==> config.mk <==
export PLATFORM = ihp-sg13g2
export DESIGN_NAME = imm_gen_pipe
export DESIGN_NICKNAME = d
export VERILOG_FILES = /design/src/rtl/imm_gen_pipe.sv
export SDC_FILE = /design/constraint.sdc
export NUM_CORES = 1
export LEC_CHECK = 0
export BUFFER_PORTS_ARGS = -buffer_cell sg13g2_buf_2
export CAP_MARGIN = 20
export CORE_UTILIZATION = 61
export DETAILED_ROUTE_END_ITERATION = 7
export PLACE_DENSITY = 0.89
export SYNTH_ARGS = -nofsm -noshare
export SYNTH_HDL_FRONTEND = slang
export SYNTH_SLANG_ARGS = --single-unit
==> constraint.sdc <==
create_clock -name clk -period 4.3 [get_ports clk]
set_clock_uncertainty 0.2 [all_clocks]
set_input_delay 0.43 -clock clk [delete_from_list [all_inputs] [get_ports clk]]
set_output_delay 0.43 -clock clk [all_outputs]
set_load 0.02 [all_outputs]
==> src/rtl/imm_gen_pipe.sv <==
// imm_gen_pipe: two-stage valid/ready immediate generator for decode.
// Extends I/D/B/CB fields, builds MOVZ/MOVK values, flags illegal modes.
module imm_gen_pipe #(
   parameter int DATA_W   = 64,
   parameter int SCALE_BR = 0,
   parameter int ERRCNT_W = 16
) (
   input  logic                clk,
   input  logic                reset,
   input  logic                in_valid,
   output logic                in_ready,
   input  logic [3:0]          in_ctrl,
   input  logic [25:0]         in_imm26,
   input  logic [DATA_W-1:0]   in_old,
   output logic                out_valid,
   input  logic                out_ready,
   output logic [DATA_W-1:0]   out_imm,
   output logic                out_err,
   output logic [ERRCNT_W-1:0] err_count
);

   generate
      if (DATA_W != 32 && DATA_W != 64) begin : g_bad_w
         $error("imm_gen_pipe: DATA_W must be 32 or 64");
      end
   endgenerate

   typedef struct packed {
      logic [3:0]        ctrl;
      logic [25:0]       imm26;
      logic [DATA_W-1:0] old;
      logic              illegal;
   } s1_t;

   logic              s1_valid;
   s1_t               s1;
   logic              s1_adv;
   logic              s2_adv;
   logic              accept;
   logic              in_illegal;

   assign s2_adv   = !out_valid | out_ready;
   assign s1_adv   = !s1_valid | s2_adv;
   assign in_ready = s1_adv;
   assign accept   = in_valid & s1_adv;

   // upper halfwords do not exist on a 32-bit datapath
   always_comb begin
      in_illegal = in_ctrl[3] & in_ctrl[2];
      if (DATA_W == 32 && (in_ctrl[3] ^ in_ctrl[2]) && in_ctrl[1])
         in_illegal = 1'b1;
   end

   always_ff @(posedge clk) begin
      if (reset) begin
         s1_valid <= 1'b0;
         s1       <= '0;
      end else if (s1_adv) begin
         s1_valid <= in_valid;
         if (in_valid) begin
            s1.ctrl    <= in_ctrl;
            s1.imm26   <= in_imm26;
            s1.old     <= in_old;
            s1.illegal <= in_illegal;
         end
      end
   end

   always_ff @(posedge clk) begin
      if (reset)
         err_count <= '0;
      else if (accept && in_illegal && !(&err_count))
         err_count <= err_count + ERRCNT_W'(1);
   end

   logic              sel_i;
   logic              sel_d;
   logic              sel_b;
   logic              sel_cb;
   logic              sel_movz;
   logic              sel_movk;
   logic [5:0]        hw_sh;
   logic [DATA_W-1:0] ext_i;
   logic [DATA_W-1:0] ext_d;
   logic [DATA_W-1:0] ext_b;
   logic [DATA_W-1:0] ext_cb;
   logic [DATA_W-1:0] br_b;
   logic [DATA_W-1:0] br_cb;
   logic [DATA_W-1:0] wide16;
   logic [DATA_W-1:0] hw_mask;
   logic [DATA_W-1:0] res;

   assign sel_i    = !s1.illegal & (s1.ctrl == 4'd0);
   assign sel_d    = !s1.illegal & (s1.ctrl == 4'd1);
   assign sel_b    = !s1.illegal & (s1.ctrl == 4'd2);
   assign sel_cb   = !s1.illegal & (s1.ctrl == 4'd3);
   assign sel_movz = !s1.illegal & (s1.ctrl[3:2] == 2'b01);
   assign sel_movk = !s1.illegal & (s1.ctrl[3:2] == 2'b10);

   assign hw_sh  = {s1.ctrl[1:0], 4'b0000};
   assign ext_i  = DATA_W'(s1.imm26[21:10]);
   assign ext_d  = {{(DATA_W-9){s1.imm26[20]}}, s1.imm26[20:12]};
   assign ext_b  = {{(DATA_W-26){s1.imm26[25]}}, s1.imm26};
   assign ext_cb = {{(DATA_W-19){s1.imm26[23]}}, s1.imm26[23:5]};

   generate
      if (SCALE_BR != 0) begin : g_scale
         assign br_b  = ext_b << 2;
         assign br_cb = ext_cb << 2;
      end else begin : g_noscale
         assign br_b  = ext_b;
         assign br_cb = ext_cb;
      end
   endgenerate

   assign wide16  = DATA_W'(s1.imm26[20:5]) << hw_sh;
   assign hw_mask = DATA_W'(16'hFFFF) << hw_sh;

   // illegal modes fall through to the zero default
   always_comb begin
      res = '0;
      unique case (1'b1)
         sel_i:    res = ext_i;
         sel_d:    res = ext_d;
         sel_b:    res = br_b;
         sel_cb:   res = br_cb;
         sel_movz: res = wide16;
         sel_movk: res = (s1.old & ~hw_mask) | wide16;
         default:  res = '0;
      endcase
   end

   always_ff @(posedge clk) begin
      if (reset) begin
         out_valid <= 1'b0;
         out_imm   <= '0;
         out_err   <= 1'b0;
      end else if (s2_adv) begin
         out_valid <= s1_valid;
         if (s1_valid) begin
            out_imm <= res;
            out_err <= s1.illegal;
         end
      end
   end

endmodule

==> summary by stage, run 1 <==
Pwr
The static leakage is 508 nW. The worst ir drop on vdd is between 3000 and 4000 uV. Dividing total power by cell area gives a power density of 206 mW/mm^2.

Placement
The final weighted congestion in routability-driven placement is 0.543. The number of buffer cells added on primary ports is 180. The half-perimeter wire length of the detailed placement result is 30200 um. The post-placement setup slack is 2020 ps.

Setup path
The signal on the critical path passes through buf_1 > and2_1 > mux2_1 > a21oi_1 > buf_1 > buf_1 > buf_1 > buf_1 > buf_1 > a221oi_1. The total buffers and inverters traversed by the critical path is 6. The type of element launching the critical path is a flip-flop. The reg-to-reg critical path startpoint is hw_sh[5]$_SDFFE_PP0P_. The path type of the worst setup path is reg -> reg.

Counting cells, the worst reg-to-reg path comes to 10. The origin of the worst setup path is hw_sh[5]$_SDFFE_PP0P_. Data on the critical path is required at its endpoint by about 4300 ps. In this run the critical register-to-register path is captured at out_imm[30]$_SDFFE_PP0P_.

The capture point of the worst path is out_imm[30]$_SDFFE_PP0P_. The dominant delay contributor by cell family on the critical path is buffers and inverters. The longest individual stage delay on the worst path is 240 ps. The cell depth of the worst setup path is 10. At the worst endpoint, the arrival time is 2160 ps. Among the stages of the critical path, the cell type that occurs most often is sg13g2_buf_1. The worst setup path is captured at a flip-flop. The setup slack of the worst register-to-register path is between 2000 and 2500 ps. The highest fanout seen on the critical path is 8. The slowest stage cell on the critical path is sg13g2_dfrbpq_1.

Detailed routing
After detailed routing, the number of vias per cell comes to between 6 and 7. Wire segments on Metal3 add up to between 15000 and 20000 um in the final route. The routed wire length per instance is 28.0 um. The overall routed net length is 40400 um. The DRC violation total after the first TritonRoute iteration is approximately 760.

The iteration count of the initial detailed-routing pass is 5. The antenna violation net count after detailed routing is 0. The final route contains 8940 vias. After detailed routing, the wire length on Metal2 is approximately 20000 um. The post-route DRC violation count is 0. The wire length on Metal4 is between 2000 and 3000 um.

Clock network
The clock passes through at most 3 buffers. The root buffer cell is sg13g2_buf_8. The number of clock sinks is 178. Post-CTS timing repair inserted 0 buffers for setup. The clock network latency to the later pin of the worst-skew pair is 370 ps. The number of gates resized after CTS is 0. The CTS tree is done. The clock-pin slew on the worst setup and hold paths is ~30 ps. The total of hold buffers inserted after clock tree synthesis is 3.

The H-tree level count is 5. The number of clock buffers added by TritonCTS is 49.

Cells and area
The synthesis-to-finish area growth is 25.4%. The fraction of layout cells with a size suffix above 1 is 0.164. The library cells used most frequently in the layout, excluding fill and tap cells, are sg13g2_nand2_1, sg13g2_buf_2, sg13g2_dfrbpq_1, sg13g2_tiehi, sg13g2_buf_1. The post-layout net count is ~1500. The number of antenna diodes is 0.

The most common cell after layout, fill and taps aside is sg13g2_nand2_1.

Floorplan
The die width is 201 um. The flow inserted 0 tap cells. The area of the die is roughly 0.041 sq mm. The effective utilization at floorplan is 0.626.

The floorplan step set the die height to around 200 um. The region available for standard cell placement spans 0.0270 sq mm. The boundary pin count is 181.

After floorplanning, the core was divided into 43 placement rows.

STA
The top achievable clock speed is around 470 MHz. The share of the clock period used by the worst path after layout is 0.493. The total count of max-transition violations in the final report is 0. The number of hold violations in the final report is 0. The number of max-fanout violations in the final report is 1. Setup repair after global routing left no endpoint under its margin. The worst path in the final design needs a cycle of around 2100 ps, including I/O delays and setup. Setup violations remaining at the end of the flow were counted as 0. Headroom to the max-slew limit came out at 0.845. Setup slack on the critical path of the routed design comes to 2180 ps. After routing, the total negative slack on setup checks comes to 0 ps.

For the pin with the worst max-slew slack, the measured transition is 389 ps.

GRT
The initial antenna violation count is 0. The total global routing overflow is 0. The first global-routing pass estimated 61000 um of wire.

The pin count of the biggest net entering global routing is 17. The via count of the first global-routing pass is between 8000 and 9000. For this run, the total global-route usage over all layers was measured as 0.132.

Outcome
The run finished, with violations left. The checks that failed: fanout limit.

Logic synthesis
The sequential share of the synthesized area is 0.516. The share of Yosys cell area claimed by the top area cell type is 0.516. The Yosys warning count is 1. In this run, distinct cell masters in the synthesized netlist total 34. The register bit count reported by yosys is 178.

The synthesized instance count is between 1000 and 1500. The area of the mapped netlist is 0.0169 sq mm. By area the synthesized netlist is led by sg13g2_dfrbpq_1, sg13g2_nand2_1, sg13g2_a221oi_1. The mean post-synth cell area is ~17 sq um. The largest total area in the synthesized netlist belongs to sg13g2_dfrbpq_1.

Hold path
The worst hold path passes through 3 cells. The class of the most critical hold timing path is in -> reg.

Flow run
The number of max-capacitance violations reported is 0.
==> cells in the mapped netlist <==
master           number
sg13g2_mux4_1         8
sg13g2_tiehi          1
sg13g2_a22oi_1       26
sg13g2_buf_4          6
sg13g2_inv_2          1
sg13g2_buf_8         16
sg13g2_mux2_1        14
sg13g2_inv_1         77
sg13g2_nand4_1       18
sg13g2_a21oi_1      112
sg13g2_nor3_2         4
sg13g2_or2_1          1
sg13g2_a221oi_1      87
sg13g2_nand2_2        1
sg13g2_xnor2_1        1
sg13g2_nor2_1        21
sg13g2_nor4_1        12
sg13g2_and2_1        10
sg13g2_nand2b_1       7
sg13g2_nand3_1       24
sg13g2_nor3_1        16
sg13g2_and4_1         4
sg13g2_dfrbpq_1     178
sg13g2_o21ai_1       10
sg13g2_buf_1         62
sg13g2_buf_2         30
sg13g2_nor4_2         1
sg13g2_and3_1        15
sg13g2_buf_16         1
sg13g2_a21o_1        19
sg13g2_nand3b_1       4
sg13g2_nor2b_1       13
sg13g2_nand2_1      207
sg13g2_xor2_1         1
==> worst reg2reg max path, stage by stage (launching register included) <==
cell and delay, ps:
sg13g2_dfrbpq_1 240, sg13g2_buf_1 170, sg13g2_and2_1 110, sg13g2_mux2_1 120, sg13g2_a21oi_1 200, sg13g2_buf_1 190, sg13g2_buf_1 160, sg13g2_buf_1 160
sg13g2_buf_1 160, sg13g2_buf_1 180, sg13g2_a221oi_1 110
==> per-layer routing <==
metal,global-route usage,vias to the layer above,share of wire
Metal2,0.340,4090,0.50
Metal4,0.00607,18,0.072
Metal1,-,4369,-
Metal3,0.196,463,0.42
Metal5,0,-,0.0045
==> power by group <==
| part | switching [mW] | internal [mW] | total (mW) |
|---|---|---|---|
| Combinational | 0.200 | 0.122 | 0.322 |
| Clock | 0.542 | 1.11 | 1.66 |
| Sequential | 0.0468 | 2.35 | 2.39 |
==> sequential cells by signal (all words and copies together) (netlist names) <==
signal,cells
s1_valid,1
out_valid,1
hw_sh,2
s1,67
br_b,26
out_err,1
err_count,16
out_imm,64
==> per-stage QoR <==
step,instances,hold slack [ps],instance area (sq um),util,power [mW]
2_1_floorplan,1185,75.5,18200,-,2.60
3_3_place_gp,1370,87.2,19400,0.720,2.71
3_5_place_dp,1370,90.5,19400,0.720,2.72
4_1_cts,1436,3.79,21100,0.781,4.36
5_1_grt,1442,1.64,21200,0.784,4.49
6_report,1442,31.1,21200,0.784,4.37
==> layout make-up <==
cell class	count	area, sq um
flip-flops and latches	178	8720
clock buffers	49	1500
clock inverters	14	76.2
inverters	78	426
tie cells	178	1290
multi-input cells	636	6500
repair buffers	309	2650
fillers	1068	5820
==> cell families after synthesis <==
logic type | synth area share
xor+xnor | 0.00172
flops | 0.516
buf+inv | 0.0982
simple gates | 0.179
other cells | 0.000430
compound gates | 0.171
mux | 0.0331
==> worst min path at each step <==
stage                             start                     to  slack, ps
floorplan           s1[54]$_SDFFE_PP0P_    s1[54]$_SDFFE_PP0P_         80
global placement    s1[28]$_SDFFE_PP0P_    s1[28]$_SDFFE_PP0P_         90
detailed placement  s1[62]$_SDFFE_PP0P_    s1[62]$_SDFFE_PP0P_         90
CTS                        in_imm26[19]  br_b[19]$_SDFFE_PP0P_          4
global route                 in_old[25]    s1[26]$_SDFFE_PP0P_          2
finish                       in_old[35]    s1[36]$_SDFFE_PP0P_         30
Note: power is estimated with default switching activity, not from simulation.
==> run 2, diff against run 1 <==
ABC_AREA = 1   (was not set)
CORE_UTILIZATION = 50   (was 61)
PLACE_DENSITY = 0.79   (was 0.89)
clock period = 1.9 ns   (was 4.3 ns; I/O delays follow)
==> run 2 against run 1 <==
Net effect: largest power group unchanged; largest cell class unchanged; final area grew 4.8%; combinational power grew to 2.9 times the previous value; sequential share of layout area shrank 1.9 points; the run still ends with fanout limit unresolved; first-iteration DRC count shrank 7.6%; setup slack lost 2100 ps; sequential cell count is the same.
==> summary by stage, run 2 <==
Floorplan
The row count was 46 (+7.0%). The core box area is 0.0306 sq mm (+13%). The boundary pin count was 181 (unchanged). The area of the die is 0.0448 sq mm (+10%).

The effective utilization at floorplan is 0.509 (-0.117). The vertical die dimension was 212 um (+5.1%). The tap cell count is 0 (unchanged).

The die width was 212 um (+5.1%).

Setup path
The worst endpoint data arrival time came to 1920 ps (-240 ps). The cell depth of the worst setup path is 12 (+2). The data required time at the worst endpoint is 1960 ps (-2380 ps). Broken down by cell family, the worst path's largest delay share belongs to simple AND/OR/NAND/NOR gates.

Traced cell by cell, the critical path runs through nand2_2 > nor3_2 > nand4_1 > nor3_2 > nand3_1 > nor3_2 > nand3_1 > buf_2 > buf_2 > nand3_1 > nand2_2 > nor2_2. The setup slack of the worst register-to-register path was 40 ps (-2150 ps). The path type of the worst setup path is reg -> reg. In this run the critical register-to-register path is captured at err_count[1]$_SDFFE_PP0P_. The number of cell instances on the worst register-to-register path is 12 (+2).

The longest individual stage delay on the worst path is 200 ps (-40 ps). The nature of the critical path endpoint is a flip-flop. The highest fanout seen on the critical path came to 6 (-2). The reg-to-reg critical path startpoint is err_count[1]$_SDFFE_PP0P_.

STA classifies the critical path startpoint as a flip-flop. The total buffers and inverters traversed by the critical path is 2 (-4). The slowest stage cell on the critical path is sg13g2_dfrbpq_2.

Hold path
The worst hold path terminates at s1[43]$_SDFFE_PP0P_. The depth of the worst hold-timing path is 2 (-1). The hold path startpoint is s1[43]$_SDFFE_PP0P_. The worst hold path belongs to the class reg -> reg.

STA
The share of the clock period used by the worst path after layout is 0.981 (+0.489). The final setup slack of the worst path is 35.4 ps (-2150 ps). The count of final setup violators came to 0 (unchanged). The relative slew slack is 0.862 (+0.0173). The number of max-fanout violations in the final report is 1 (unchanged). The total count of max-transition violations in the final report is 0 (unchanged). The number of hold violations in the final report was 0 (unchanged). The actual slew at the worst max-slew pin is 346 ps (-43.5 ps). The final critical path time including I/O delays and setup was 1860 ps (-254 ps).

The top achievable clock speed was 536 MHz (+14%).

Detailed routing
The routed length on Metal2 was 21300 um (+4.7%). The Metal3 wire length is 17500 um (+3.1%). The via count is 8930 (-0.11%). The antenna violation net count after detailed routing is 0 (unchanged). The iteration count of the initial detailed-routing pass is 4 (-1). The wire length on Metal4 is 2360 um (-19%).

The post-route DRC violation count was 0 (unchanged). The DRC violation total after the first TritonRoute iteration came to 703 (-7.6%). The overall routed net length was 41200 um (+2.0%).

The average vias per placed instance is 5.70 (-8.1%). The routed wire length per instance is 26.3 um (-6.2%).

Cells and area
The register with the most flip-flops is s1. The number of antenna diodes is 0 (unchanged). The synthesis-to-finish area growth is 42.4%. The post-route non-filler standard cell count is 1568 (+8.7%). In the layout the commonest cells are sg13g2_buf_2, sg13g2_a21oi_1, sg13g2_o21ai_1, sg13g2_tiehi, sg13g2_dfrbpq_1. The most common cell after layout, fill and taps aside is sg13g2_buf_2.

The number of filler cells placed in the layout is 1351 (+26%). The post-layout net count is 1654 (+8.2%). The flip-flop count of the largest register, all copies and words added is 67 (unchanged). The fraction of layout cells with a size suffix above 1 is 0.173 (+0.00917). The cell area after layout was 0.0222 sq mm (+4.8%).

Outcome
The checks that failed: fanout limit. The flow ran to the end, but the final reports show violations.

Logic synthesis
The most common cell in the netlist is sg13g2_a21oi_1. The synthesized instance count is 989 (-1.9%). The sequential share of the synthesized area is 0.559 (+0.0431). The unique cell type count in the Yosys netlist is 27 (-21%). The register bit count reported by yosys was 178 (unchanged).

The dominant cell type by area after synthesis is sg13g2_dfrbpq_1. The Yosys warning count is 1 (unchanged). By area the synthesized netlist is led by sg13g2_dfrbpq_1, sg13g2_a21oi_1, sg13g2_o21ai_1.

For this run, the leading register cell type out of synthesis is sg13g2_dfrbpq_1. The area of the mapped netlist is 0.0156 sq mm (-7.7%). The share of Yosys cell area claimed by the top area cell type is 0.559 (+0.0431).

By count the netlist is led by sg13g2_a21oi_1, sg13g2_o21ai_1, sg13g2_dfrbpq_1. The mean post-synth cell area came to 15.8 sq um (-5.9%).

GRT
The pin count of the biggest net entering global routing is 17 (unchanged). The overall fraction of global-route tracks in use was 0.121 (-0.0105). The initial antenna violation count is 0 (unchanged). The wire length of the first global-routing pass was 61800 um (+1.2%). The total global routing overflow is 0 (unchanged).

The via count of the first global-routing pass came to 8936 (+3.3%).

Clock network
The number of buffers on the longest clock path came to 3 (unchanged). The root buffer cell is sg13g2_buf_8. The clock-pin slew on the worst setup and hold paths is 30 ps (about the same). The number of buffers added by the clock tree synthesis step is 49 (unchanged). The clock network latency to the later pin of the worst-skew pair is 380 ps (about the same). The H-tree level count was 5 (unchanged). The number of clock sinks is 178 (unchanged). The CTS tree is done.

Placement
The area after detailed placement is 0.0190 sq mm (-2.5%). The number of buffer cells added on primary ports is 180 (unchanged). The placed cell count is 1401 (+2.3%). The post-placement setup slack is 57.0 ps (-1960 ps). The half-perimeter wire length of the detailed placement result is 31100 um (+3.1%). The final weighted congestion in routability-driven placement was 0.571 (+5.2%).

Pwr
The power per standard cell area was 457 mW/mm^2 (+120%). The power after layout is 10.2 mW (+130%). The static leakage came to 699 nW (+38%). The worst ir drop on vdd was 12500 uV (+220%).

Flow run
The number of max-capacitance violations reported is 0 (unchanged).
==> run 2: changes by cell type after synthesis, sizes merged, moves of 45 or more <==
| cell | previous run | this run |
|---|---|---|
| a21oi | 112 | 190 |
| a221oi | 87 | 15 |
| buf | 115 | 70 |
| inv | 78 | 129 |
| nand2 | 208 | 55 |
| nor2 | 21 | 76 |
| o21ai | 10 | 181 |
==> run 2: worst max-delay path by stage <==
stage                                  to                       from  slack, ps
2_1_floorplan   err_count[1]$_SDFFE_PP0P_  err_count[0]$_SDFFE_PP0P_        190
3_3_place_gp    err_count[8]$_SDFFE_PP0P_  err_count[0]$_SDFFE_PP0P_        150
3_5_place_dp    err_count[6]$_SDFFE_PP0P_  err_count[0]$_SDFFE_PP0P_         60
4_1_cts         err_count[5]$_SDFFE_PP0P_  err_count[0]$_SDFFE_PP0P_         40
5_1_grt        err_count[11]$_SDFFE_PP0P_  err_count[1]$_SDFFE_PP0P_        -30
6_report        err_count[1]$_SDFFE_PP0P_  err_count[1]$_SDFFE_PP0P_         40
==> run 2: final cells by class <==
type	instances	area (sq um)	share of cell area
sequential	178	8730	0.393
multi-input combinational	611	5600	0.252
timing repair buffer	409	4290	0.193
clock buffer	49	1500	0.0678
tie	178	1290	0.0582
inverter	129	706	0.0318
clock inverter	14	76.2	0.00343
==> run 2: worst min-delay path, cell delays in order, from the launching register on <==
cell	delay [ps]
sg13g2_dfrbpq_1	170
sg13g2_inv_1	30
sg13g2_a21oi_1	50
==> run 2: per-stage QoR <==
step,util,hold slack (ps),setup TNS (ps)
CTS,0.723,88.9,0
global placement,0.619,76.3,0
floorplan,-,65.7,0
global route,0.725,98.8,-187
detailed placement,0.619,81.0,0
finish,0.725,86.5,0
==> run 2: routing by layer <==
layer | global-route usage | part of all wire
Metal5 | 0 | 0.00097
Metal4 | 0.00771 | 0.057
Metal3 | 0.183 | 0.43
Metal2 | 0.309 | 0.52
==> run 2: timing repair <==
action	in CTS	in global routing
hold endpoints to repair	103	0
hold buffers	98	0
setup buffers	0	6
resized for setup	0	6
endpoints found under the setup margin	0	13
==> run 2: power by group <==
part	internal [mW]	switching [mW]
registers	5.35	0.0951
logic	0.382	0.561
clock network	2.52	1.24
total	8.25	1.90
==> run 2: cells by family (layout without fill, tap and decap cells) <==
kind of cell,Yosys count,in the layout,synth area share
AO/OA/AOI/OAI,430,430,0.263
buffers and inverters,199,601,0.0810
flip-flops,178,178,0.559
AND/OR/NAND/NOR,176,176,0.0916
other,1,178,0.000466
XOR/XNOR,5,5,0.00466
==> run 3, diff against run 2 <==
CELL_PAD_IN_SITES_DETAIL_PLACEMENT = 0   (was not set)
CELL_PAD_IN_SITES_GLOBAL_PLACEMENT = 2   (was not set)
CORE_UTILIZATION = 33   (was 50)
CTS_BUF_LIST = sg13g2_buf_4   (was not set)
CTS_CLUSTER_SIZE = 7   (was not set)
PLACE_DENSITY = 0.8   (was 0.79)
==> run 3 against run 2 <==
Net effect: the run still ends with fanout limit unresolved; die area up 42%; sequential share of layout area up 1.0 points; sequential power about the same; utilization down 26 points; routed wire length up 6.5%; combinational power up 2.5%; register-to-register slack better by 90 ps; setup slack better by 51 ps; critical endpoint is now s1[3]$_SDFFE_PP0P_; worst hold slack better by 6.9 ps; final cell count up 1.3%.
==> summary by stage, run 3 (synthesis results as in run 2) <==
STA
The number of hold violations in the final report is 0 (unchanged). The share of the clock period used by the worst path after layout is 0.954 (-0.0269). The relative slew slack is 0.864 (+0.00166).

The top achievable clock speed is 551 MHz (+2.8%). The count of final setup violators is 0 (unchanged). The total count of max-transition violations in the final report is 0 (unchanged).

The number of max-fanout violations in the final report came to 1 (unchanged). The final critical path time including I/O delays and setup was 1810 ps (-51.1 ps). The actual slew at the worst max-slew pin is 342 ps (-4.15 ps).

Setup path
The highest fanout seen on the critical path is 7 (+1). The longest individual stage delay on the worst path is 380 ps (+180 ps). The type of element launching the critical path is an input pin.

Traced cell by cell, the critical path runs through dlygate4sd3_1 > buf_2 > inv_1 > nand3_1 > nand2_1 > buf_2 > buf_1 > buf_1 > o21ai_1 > a21oi_1 > dlygate4sd3_1. The total buffers and inverters traversed by the critical path is 7 (+5). The nature of the critical path endpoint is a flip-flop. The worst setup path is of the in -> reg kind. The origin of the worst setup path is out_ready.

The data required time at the worst endpoint came to 1980 ps (+20 ps). The worst endpoint data arrival time is 1900 ps (-20 ps). The slowest stage cell on the critical path is sg13g2_dlygate4sd3_1. The reg-to-reg critical path startpoint is out_valid$_SDFFE_PP0P_.

The kind of cell with the highest combined delay along the critical path is buffers and inverters.

Pwr
The power per standard cell area is 385 mW/mm^2 (-16%). The static leakage is 1670 nW (+140%). The fraction of power spent switching nets came to 0.196 (+0.00922).

The worst ir drop on vdd is 7980 uV (-36%). The power share of the clock group came to 0.233 (-0.138). The reported net switching power was 1.64 mW (-14%). The combinational power share is 0.116 (+0.023). The internal power is 6.69 mW (-19%). The proportion of power drawn by flip-flops and latches is 0.651 (+0.115). The power after layout is 8.32 mW (-18%).

Clock network
The number of clock sinks is 178 (unchanged). The number of buffers added by the clock tree synthesis step is 49 (unchanged). The clock-pin slew on the worst setup and hold paths was 40 ps (about the same).

The H-tree level count is 5 (unchanged). The clock network latency to the later pin of the worst-skew pair is 410 ps (+30 ps). The CTS tree is done. The number of buffers on the longest clock path is 3 (unchanged).

The root buffer cell chosen for the clock tree is sg13g2_buf_4.

Detailed routing
The routed wire length per instance is 27.6 um (+5.1%). The via count came to 8594 (-3.8%). The overall routed net length is 43800 um (+6.5%). The iteration count of the initial detailed-routing pass came to 4 (unchanged).

The post-route DRC violation count is 0 (unchanged). The antenna violation net count after detailed routing is 0 (unchanged). The average vias per placed instance is 5.41 (-5.0%). The DRC violation total after the first TritonRoute iteration came to 395 (-44%).

Hold path
The worst hold path belongs to the class reg -> reg. The hold path startpoint is s1[36]$_SDFFE_PP0P_.

GRT
The via count of the first global-routing pass is 9070 (+1.5%). The total global routing overflow is 0 (unchanged). The initial antenna violation count is 0 (unchanged). The wire length of the first global-routing pass is 64900 um (+5.1%).

The overall fraction of global-route tracks in use was 0.0894 (-0.0317). The pin count of the biggest net entering global routing is 17 (unchanged).

Cells and area
The post-route non-filler standard cell count is 1588 (+1.3%). The area growth from synthesis to layout is 38.8%. The library cell used most frequently in the layout, excluding fill and tap cells, is sg13g2_buf_2. The fraction of layout cells with a size suffix above 1 is 0.173 (+0.000342). The library cells used most frequently in the layout, excluding fill and tap cells, are sg13g2_buf_2, sg13g2_a21oi_1, sg13g2_o21ai_1, sg13g2_tiehi, sg13g2_dfrbpq_1. The number of filler cells placed in the layout is 2915 (+120%). The register with the most flip-flops is s1. The utilization of the core after routing is 0.463 (-0.262). The post-layout net count was 1674 (+1.2%). The flip-flop count of the largest register, all copies and words added is 67 (unchanged). The number of antenna diodes is 0 (unchanged).

Floorplan
The core box area is 0.0467 sq mm (+53%). The tap cell count came to 0 (unchanged). The effective utilization at floorplan is 0.333 (-0.175). The die width is 252 um (+19%). The row count is 57 (+24%). The boundary pin count is 181 (unchanged).

The vertical die dimension is 252 um (+19%). The area of the die is 0.0637 sq mm (+42%).

Outcome
The flow ran to the end, but the final reports show violations. The final reports fail on fanout limit.

Flow run
The number of max-capacitance violations reported was 0 (unchanged).

Placement
The number of buffer cells added on primary ports is 180 (unchanged). The final weighted congestion in routability-driven placement was 0.534 (-6.5%). The half-perimeter wire length of the detailed placement result is 34900 um (+12%). The placed cell count is 1420 (+1.4%).
[run 3: cell types whose count changed in the layout (fill, tap and decap cells not counted), sizes merged]
cell | previous run | this run
buf | 360 | 376
dlygate4sd3 | 98 | 102
[run 3: worst register-to-register path: cells and delay by family, from the launching register on]
family | cells | stage delay (ps)
AND/OR/NAND/NOR | 2 | 230
buffers and inverters | 4 | 840
AO/OA/AOI/OAI | 2 | 190
flip-flops | 1 | 210
[run 3: final cells by class]
type,count,area (sq um),share of cell area
Timing Repair Buffer,429,4520,0.209
Sequential cell,178,8720,0.403
Clock buffer,49,711,0.0329
Multi-Input combinational cell,611,5610,0.259
Clock inverter,14,76.2,0.00352
Tie cell,178,1290,0.0597
Inverter,129,708,0.0327
[run 3: worst paths after layout]
path / to / slack (ps) / cells after the start
setup / recovery: s1[3]$_SDFFE_PP0P_ / 90 / 11
hold / removal: s1[36]$_SDFFE_PP0P_ / 90 / 2
setup reg to reg: s1[3]$_SDFFE_PP0P_ / 130 / 8
hold reg to reg: s1[36]$_SDFFE_PP0P_ / 90 / 2
[run 3: power by group through the flow]
stage | clock [mW] | sequential (mW) | combinational [mW]
final | 1.94 | 5.42 | 0.967
after global routing | 2.14 | 5.43 | 1.07
after CTS | 1.97 | 5.42 | 0.964
after detailed placement | 0 | 5.48 | 0.831
after global placement | 0 | 5.48 | 0.825
after floorplan | 0 | 5.50 | 0.395
[run 3: timing repair]
action,in CTS,in global routing
setup buffers,0,3
resized for setup,0,5
hold buffers,102,0
endpoints found under the setup margin,0,48
endpoints found under the hold margin,105,0
[run 3: metrics by stage]
stage	setup TNS [ps]	setup slack [ps]	instance area [sq um]	hold slack, ps
after floorplan	0	187	16900	65.7
final	0	86.5	21600	93.4
after detailed placement	0	40.2	19100	79.4
after CTS	0	14.3	21600	75.4
after global placement	0	126	19100	79.5
after global routing	-82.7	-16.4	21600	63.4
[run 3: metal layers]
metal	up-vias	global-route usage	routed length, um
Metal5	-	0.00102	163
Metal4	9	0	954
Metal3	160	0.145	19800
Metal2	3884	0.219	22900
Metal1	4541	-	-
